--- config.mk ---
export PLATFORM = asap7
export DESIGN_NAME = mc_ctrl_fsm
export DESIGN_NICKNAME = d
export VERILOG_FILES = /design/src/rtl/mc_ctrl_fsm.sv
export SDC_FILE = /design/constraint.sdc
export NUM_CORES = 1
export LEC_CHECK = 0
export ABC_AREA = 1
export BUFFER_PORTS_ARGS = -buffer_cell BUFx2_ASAP7_75t_R
export CORE_ASPECT_RATIO = 0.9
export CORE_MARGIN = 3
export CORE_UTILIZATION = 55
export CORNER = WC
export CTS_CLUSTER_SIZE = 20
export DETAILED_ROUTE_END_ITERATION = 10
export GPL_TIMING_DRIVEN = 1
export HOLD_SLACK_MARGIN = 5.0
export PLACE_DENSITY = 0.95
export SYNTH_ARGS = -nofsm -noshare
export SYNTH_HDL_FRONTEND = slang
export SYNTH_SLANG_ARGS = --single-unit
--- constraint.sdc ---
# times in ps, capacitances in fF
create_clock -name clk -period 730 [get_ports clk]
set_input_delay 109.5 -clock clk [delete_from_list [all_inputs] [get_ports clk]]
set_output_delay 109.5 -clock clk [all_outputs]
set_load 2 [all_outputs]
--- src/rtl/mc_ctrl_fsm.sv ---
// Multi-cycle MIPS control FSM with memory-wait timeout and fault cause register.
// Define CTRL_EXC_EN for one-cycle exception entry; otherwise faults park in ERROR.
module mc_ctrl_fsm #(
    parameter int CTRL_W      = 16,
    parameter int TO_W        = 4,
    parameter int MEM_TIMEOUT = 15
) (
    input  logic              clk,
    input  logic              reset_n,
    input  logic [31:0]       inst,
    input  logic              mio_ready,
    output logic [4:0]        state_out,
    output logic [CTRL_W-1:0] ctrl_signals,
    output logic [3:0]        alu_op,
    output logic              beq,
    output logic              sign,
    output logic              mem_req,
    output logic              exc_pc_sel,
    output logic [1:0]        exc_cause
);

    typedef enum logic [4:0] {
        S_IF      = 5'd0,  S_ID    = 5'd1,  S_ADDR    = 5'd2,  S_MEM_R  = 5'd3,
        S_MEMREG  = 5'd4,  S_MEM_W = 5'd5,  S_RTYPE   = 5'd6,  S_ALUREG = 5'd7,
        S_BEQ     = 5'd8,  S_J     = 5'd9,  S_BNE     = 5'd10, S_JR     = 5'd11,
        S_LUI     = 5'd12, S_JAL   = 5'd13, S_ALUREGI = 5'd14, S_EXC    = 5'd29,
        S_ERROR   = 5'd30, S_START = 5'd31
    } state_t;

    localparam logic [3:0] ALU_ADD = 4'd0, ALU_SUB = 4'd1, ALU_AND = 4'd2, ALU_OR  = 4'd3,
                           ALU_XOR = 4'd4, ALU_NOR = 4'd5, ALU_SLT = 4'd6, ALU_SLL = 4'd7,
                           ALU_SRL = 4'd8, ALU_SRA = 4'd9;

    localparam logic [5:0] OP_R    = 6'h00, OP_J    = 6'h02, OP_JAL  = 6'h03, OP_BEQ = 6'h04,
                           OP_BNE  = 6'h05, OP_ADDI = 6'h08, OP_SLTI = 6'h0A, OP_ANDI = 6'h0C,
                           OP_ORI  = 6'h0D, OP_XORI = 6'h0E, OP_LUI  = 6'h0F, OP_LW   = 6'h23,
                           OP_SW   = 6'h2B;

    state_t            state, state_nxt;
    logic [TO_W-1:0]   wait_cnt;
    logic [3:0]        alu_nxt;
    logic              beq_nxt, sign_nxt, fault, wait_st, timeout;
    logic [1:0]        cause_nxt, fault_cause;
    logic [15:0]       word;
    logic [5:0]        op, func;
    logic              unused_inst;

    assign op          = inst[31:26];
    assign func        = inst[5:0];
    assign unused_inst = ^inst[25:6];
    assign state_out   = state;
    assign wait_st     = (state == S_IF) || (state == S_MEM_R) || (state == S_MEM_W);
    assign timeout     = wait_st && !mio_ready && (wait_cnt == TO_W'(MEM_TIMEOUT));
    assign mem_req     = wait_st;

    always_comb begin
        state_nxt   = state;
        alu_nxt     = alu_op;
        beq_nxt     = beq;
        sign_nxt    = sign;
        cause_nxt   = exc_cause;
        fault       = 1'b0;
        fault_cause = 2'b00;
        case (state)
            S_IF, S_MEM_R, S_MEM_W: begin
                if (mio_ready) begin
                    case (state)
                        S_IF:    state_nxt = S_ID;
                        S_MEM_R: state_nxt = S_MEMREG;
                        default: state_nxt = S_IF;
                    endcase
                end else if (timeout) begin
                    fault       = 1'b1;
                    fault_cause = 2'b10;
                end
            end
            S_ID: begin
                case (op)
                    OP_R: begin
                        state_nxt = S_RTYPE;
                        case (func)
                            6'h20, 6'h08: alu_nxt = ALU_ADD;
                            6'h22: alu_nxt = ALU_SUB;
                            6'h24: alu_nxt = ALU_AND;
                            6'h25: alu_nxt = ALU_OR;
                            6'h26: alu_nxt = ALU_XOR;
                            6'h2A: alu_nxt = ALU_SLT;
                            6'h00: alu_nxt = ALU_SLL;
                            6'h02: alu_nxt = ALU_SRL;
                            6'h03: alu_nxt = ALU_SRA;
                            6'h27: alu_nxt = ALU_NOR;
                            default: begin
                                fault       = 1'b1;
                                fault_cause = 2'b01;
                            end
                        endcase
                    end
                    OP_J:   state_nxt = S_J;
                    OP_JAL: state_nxt = S_JAL;
                    OP_LUI: state_nxt = S_LUI;
                    OP_BEQ: begin state_nxt = S_BEQ; alu_nxt = ALU_SUB; beq_nxt = 1'b1; end
                    OP_BNE: begin state_nxt = S_BNE; alu_nxt = ALU_SUB; beq_nxt = 1'b0; end
                    OP_LW, OP_SW, OP_ADDI: begin state_nxt = S_ADDR; alu_nxt = ALU_ADD; end
                    OP_SLTI: begin state_nxt = S_ADDR; alu_nxt = ALU_SLT; end
                    OP_ANDI: begin state_nxt = S_ADDR; alu_nxt = ALU_AND; sign_nxt = 1'b0; end
                    OP_ORI:  begin state_nxt = S_ADDR; alu_nxt = ALU_OR;  sign_nxt = 1'b0; end
                    OP_XORI: begin state_nxt = S_ADDR; alu_nxt = ALU_XOR; sign_nxt = 1'b0; end
                    default: begin
                        fault       = 1'b1;
                        fault_cause = 2'b01;
                    end
                endcase
            end
            S_ADDR: begin
                case (op)
                    OP_LW:   state_nxt = S_MEM_R;
                    OP_SW:   state_nxt = S_MEM_W;
                    default: state_nxt = S_ALUREGI;
                endcase
            end
            S_RTYPE: state_nxt = (func == 6'h08) ? S_JR : S_ALUREG;
            S_ERROR: state_nxt = S_ERROR;
            default: state_nxt = S_IF;
        endcase
        if (fault) begin
`ifdef CTRL_EXC_EN
            state_nxt = S_EXC;
`else
            state_nxt = S_ERROR;
`endif
            cause_nxt = fault_cause;
            alu_nxt   = ALU_ADD;
            beq_nxt   = 1'b0;
        end
        if (state_nxt == S_IF) begin
            alu_nxt  = ALU_ADD;
            sign_nxt = 1'b1;
        end
    end

    always_ff @(posedge clk or negedge reset_n) begin
        if (!reset_n) begin
            state     <= S_START;
            alu_op    <= ALU_ADD;
            beq       <= 1'b0;
            sign      <= 1'b1;
            exc_cause <= 2'b00;
            wait_cnt  <= '0;
        end else begin
            state     <= state_nxt;
            alu_op    <= alu_nxt;
            beq       <= beq_nxt;
            sign      <= sign_nxt;
            exc_cause <= cause_nxt;
            // Counter restarts whenever the FSM moves, so each access gets a fresh budget.
            if (state_nxt != state)
                wait_cnt <= '0;
            else if (wait_st && !mio_ready)
                wait_cnt <= wait_cnt + TO_W'(1);
        end
    end

    always_comb begin
        case (state)
            S_IF:      word = 16'h5101;
            S_ID:      word = 16'h0003;
            S_ADDR:    word = 16'h0006;
            S_MEM_R:   word = 16'h3006;
            S_MEMREG:  word = 16'h0220;
            S_MEM_W:   word = 16'h2806;
            S_RTYPE:   word = 16'h0004;
            S_ALUREG:  word = 16'h0060;
            S_BEQ:     word = 16'h800C;
            S_J:       word = 16'h4010;
            S_BNE:     word = 16'h800C;
            S_JR:      word = 16'h4008;
            S_LUI:     word = 16'h0420;
            S_JAL:     word = 16'h46B0;
            S_ALUREGI: word = 16'h0020;
            S_EXC:     word = 16'h4000;
            default:   word = 16'h0000;
        endcase
        ctrl_signals        = '0;
        ctrl_signals[15:0]  = word;
    end

`ifdef CTRL_EXC_EN
    assign exc_pc_sel = (state == S_EXC);
`else
    assign exc_pc_sel = 1'b0;
`endif

endmodule

==> impl_metrics.ini <==
[flow_run]
cap_viol_max_count = 0

[finish]
nFillCells = 315
drive_gt1_frac = 0.3176
area_growth_pct = 14.52
nets = 376
n_antenna_cell = 0

[synth]
synthCells = 285
synth.area.top_cells = DFFASRHQNx1 20%, NOR2x1 9.4%, NAND2x1 9.1%
yosys.area_share.simple = 0.5060
synthArstFlopShare = 1.000
synth_top_area_cell = DFFASRHQNx1
syn_avg_cell_area_sq_um = 0.1148
synthDistinctLibCells = 37
ys_seq_area_frac = 0.1969
synth_xor_area_frac = 0.01960
synth_top_area_frac = 0.1969
syn_area_sq_um = 32.73
ys.warnings.count = 1
ys_ff_latch = 17
synth_compound_area_frac = 0.1693
synthFlopType = DFFASRHQNx1
synth_fa_ha_area_frac = 0
synth_comb_area_leader = simple AND/OR/NAND/NOR gates

[pwr]
ir_drop_v = 0.001752
p_int_uw = 86.06
comb_power_share = 0.782
power_leakage_uw = 0.4186
pwr-share-seq = 0.163
p_switching_uw = 104.6
power.density_nw_per_um2 = 5098
switching_share = 0.5475
clockPowerShare = 0.055

[die]
die_y_um = 13.32
start_util = 0.5756
std_cell_rows = 26
design.portCount = 66
dieArea_sq_um = 188.2
core_area_sq_um = 56.86
die_x_um = 14.13

[grt]
grt_max_degree = 18
grt_usage = 0.04378
grt_pass1_vias = 2295
grt_pass1_wl_um = 1086
globalRouteOverflowTotal = 0

[routing]
drt_first_pass_iters = 3
drt_wl_total_um = 677
viasPerCell = 6.291
drc = 0
num_vias = 2466
wl_per_cell_um = 1.727
drtAntennaViolNets = 0
drt_iter0_drc = 59

[clocking]
root_buffer = BUFx2
numCtsBuffers = 3
clk_pin_slew_ps = 44
htreeDepth = 1
cts_tree = done
clock_path_buffers = 2
cts_setup_buffers = 0
clock-sinks = 17
postCtsHoldBufs = 0
clock_latency_ps = 64
cts_resized = 0

[setup_path]
critPathKind = flop to flop
required_ps = 766
r2r_cells = 12
worst_r2r_startpoint = state_out[0]$_DFF_PN1_
r2r_slack_ps = 71
cp-start-kind = flop
cp.arrival_ps = 695
end_kind = flop
r2r_end = alu_op[2]$_DFFE_PN0P_
critical_path_peak_fanout = 10

[run_status]
status = finished, final reports clean

[sta]
holdWs_ps = 51.07
tightest_slew_ps = 165.3
final.setup.tns_ps = 0
finalHoldViolCount = 0
finalSetupViolCount = 0
worst_clock_skew_ps = 5.778
min_period_over_period = 0.9027
fin_crit_ps = 659.0
slew_headroom = 0.4835
fmax_ghz = 1.518
drv_slew = 0
rsz0062_at_grt = no

[placement]
io_buffers = 44
hpwl_um = 616
place.gp.congestion = 0.5087

[min_path]
hold_class = input pin to asynchronous set/reset pin
==> area by class of cell <==
cell class                      count  area (sq um)  share of cell area
Clock buffer                        4        0.2916            0.007779
Inverter                           50         2.347             0.06262
Multi-Input combinational cell    205         22.74              0.6068
Sequential cell                    17         6.444              0.1719
Tap cell                           52         1.516             0.04045
Tie cell                           18        0.7873             0.02100
Timing Repair Buffer               46         3.353             0.08946
==> sequential cells by signal, indices dropped and copies added, names as in the netlist <==
register,flops
alu_op,4
beq,1
exc_cause,2
sign,1
state_out,5
wait_cnt,4
==> routing by layer <==
layer  share of wire  up-vias  GRT usage  routed length (um)
M1                 -      991          -                   -
M2              0.33     1326    0.08780                 225
M3              0.51      117    0.09241                 343
M4              0.12       32    0.01929                  79
M5             0.041        0    0.01126                  28
M6                 0        0          0                   0
M7                 0        -          0                   0
==> cells in the mapped netlist (8+ instances only) <==
master,count
AND2x2,21
AO21x1,11
AOI21x1,10
DFFASRHQNx1,17
INVx1,45
NAND2x1,34
NAND3x1,18
NOR2x1,35
NOR3x1,9
OA21x2,8
OAI21x1,17
==> placed cells by master (no fill, tap or decap), types with 2 or more instances in the layout <==
master       netlist  layout
OA21x2             8       8
OAI21x1           17      17
NAND2x2            6       6
OR4x1              4       4
AO32x1             2       2
OA211x2            2       2
AND2x2            21      21
NAND3x2            2       2
AO21x1            11      11
INVx2              2       2
AOI21x1           10      10
TIEHIx1            1      17
NOR2x2             6       6
AND3x1             6       6
DFFASRHQNx1       17      17
NOR2x1            35      35
OR3x1              4       4
NOR3x1             9       9
XNOR2x2            2       2
BUFx2              4      50
NAND3x1           18      18
XOR2x2             2       2
NAND2x1           34      34
INVx1             45      45
==> worst max-delay path: stages, from the launching register on <==
cell and delay (ps):
DFFASRHQNx1 160, NOR2x1 85, AND2x2 61, NOR2x2 25, NOR2x1 24, AND2x4 41
INVx3 19, OAI21x1 59, NOR3x2 42, NAND2x2 37, NAND2x2 27, INVx2 24
OAI21x1 21
==> power groups by stage <==
stage	Clock, uW	Combinational [uW]	Sequential, uW
finish	10.6	149	31.1
detailed placement	0	151	31.5
global route	11.4	157	31.5
global placement	0	148	31.4
CTS	10.5	151	30.9
floorplan	0	134	26.3
==> stage by stage <==
step	util	instance area, sq um	power [uW]	std cells	setup WS, ps
detailed placement	0.6541	37.19	182.1	388	83.33
global route	0.6592	37.49	200.1	392	45.60
finish	0.6592	37.49	191.1	392	71.02
CTS	0.6592	37.49	192.3	392	77.36
floorplan	-	33.43	159.9	301	155.7
global placement	0.6541	37.19	179.7	388	91.06
==> kinds of logic (layout without fill, tap and decap cells) <==
kind of cell / count (synthesis) / after routing
compound gates: 51 / 51
xor+xnor: 4 / 4
buf+inv: 61 / 100
flops: 17 / 17
other cells: 2 / 18
simple gates: 150 / 150
==> how the worst max path moves through the flow <==
stage	startpoint	endpoint	slack, ps	cells past startpoint
after global routing	state_out[0]$_DFF_PN1_	alu_op[2]$_DFFE_PN0P_	46	12
final	state_out[0]$_DFF_PN1_	alu_op[2]$_DFFE_PN0P_	71	12
after CTS	state_out[0]$_DFF_PN1_	alu_op[2]$_DFFE_PN0P_	77	12
after detailed placement	state_out[0]$_DFF_PN1_	alu_op[2]$_DFFE_PN0P_	83	12
after floorplan	inst[26]	alu_op[1]$_DFFE_PN0P_	156	12
after global placement	state_out[0]$_DFF_PN1_	alu_op[2]$_DFFE_PN0P_	91	12
No activity file was read; power rests on OpenSTA's default activity.
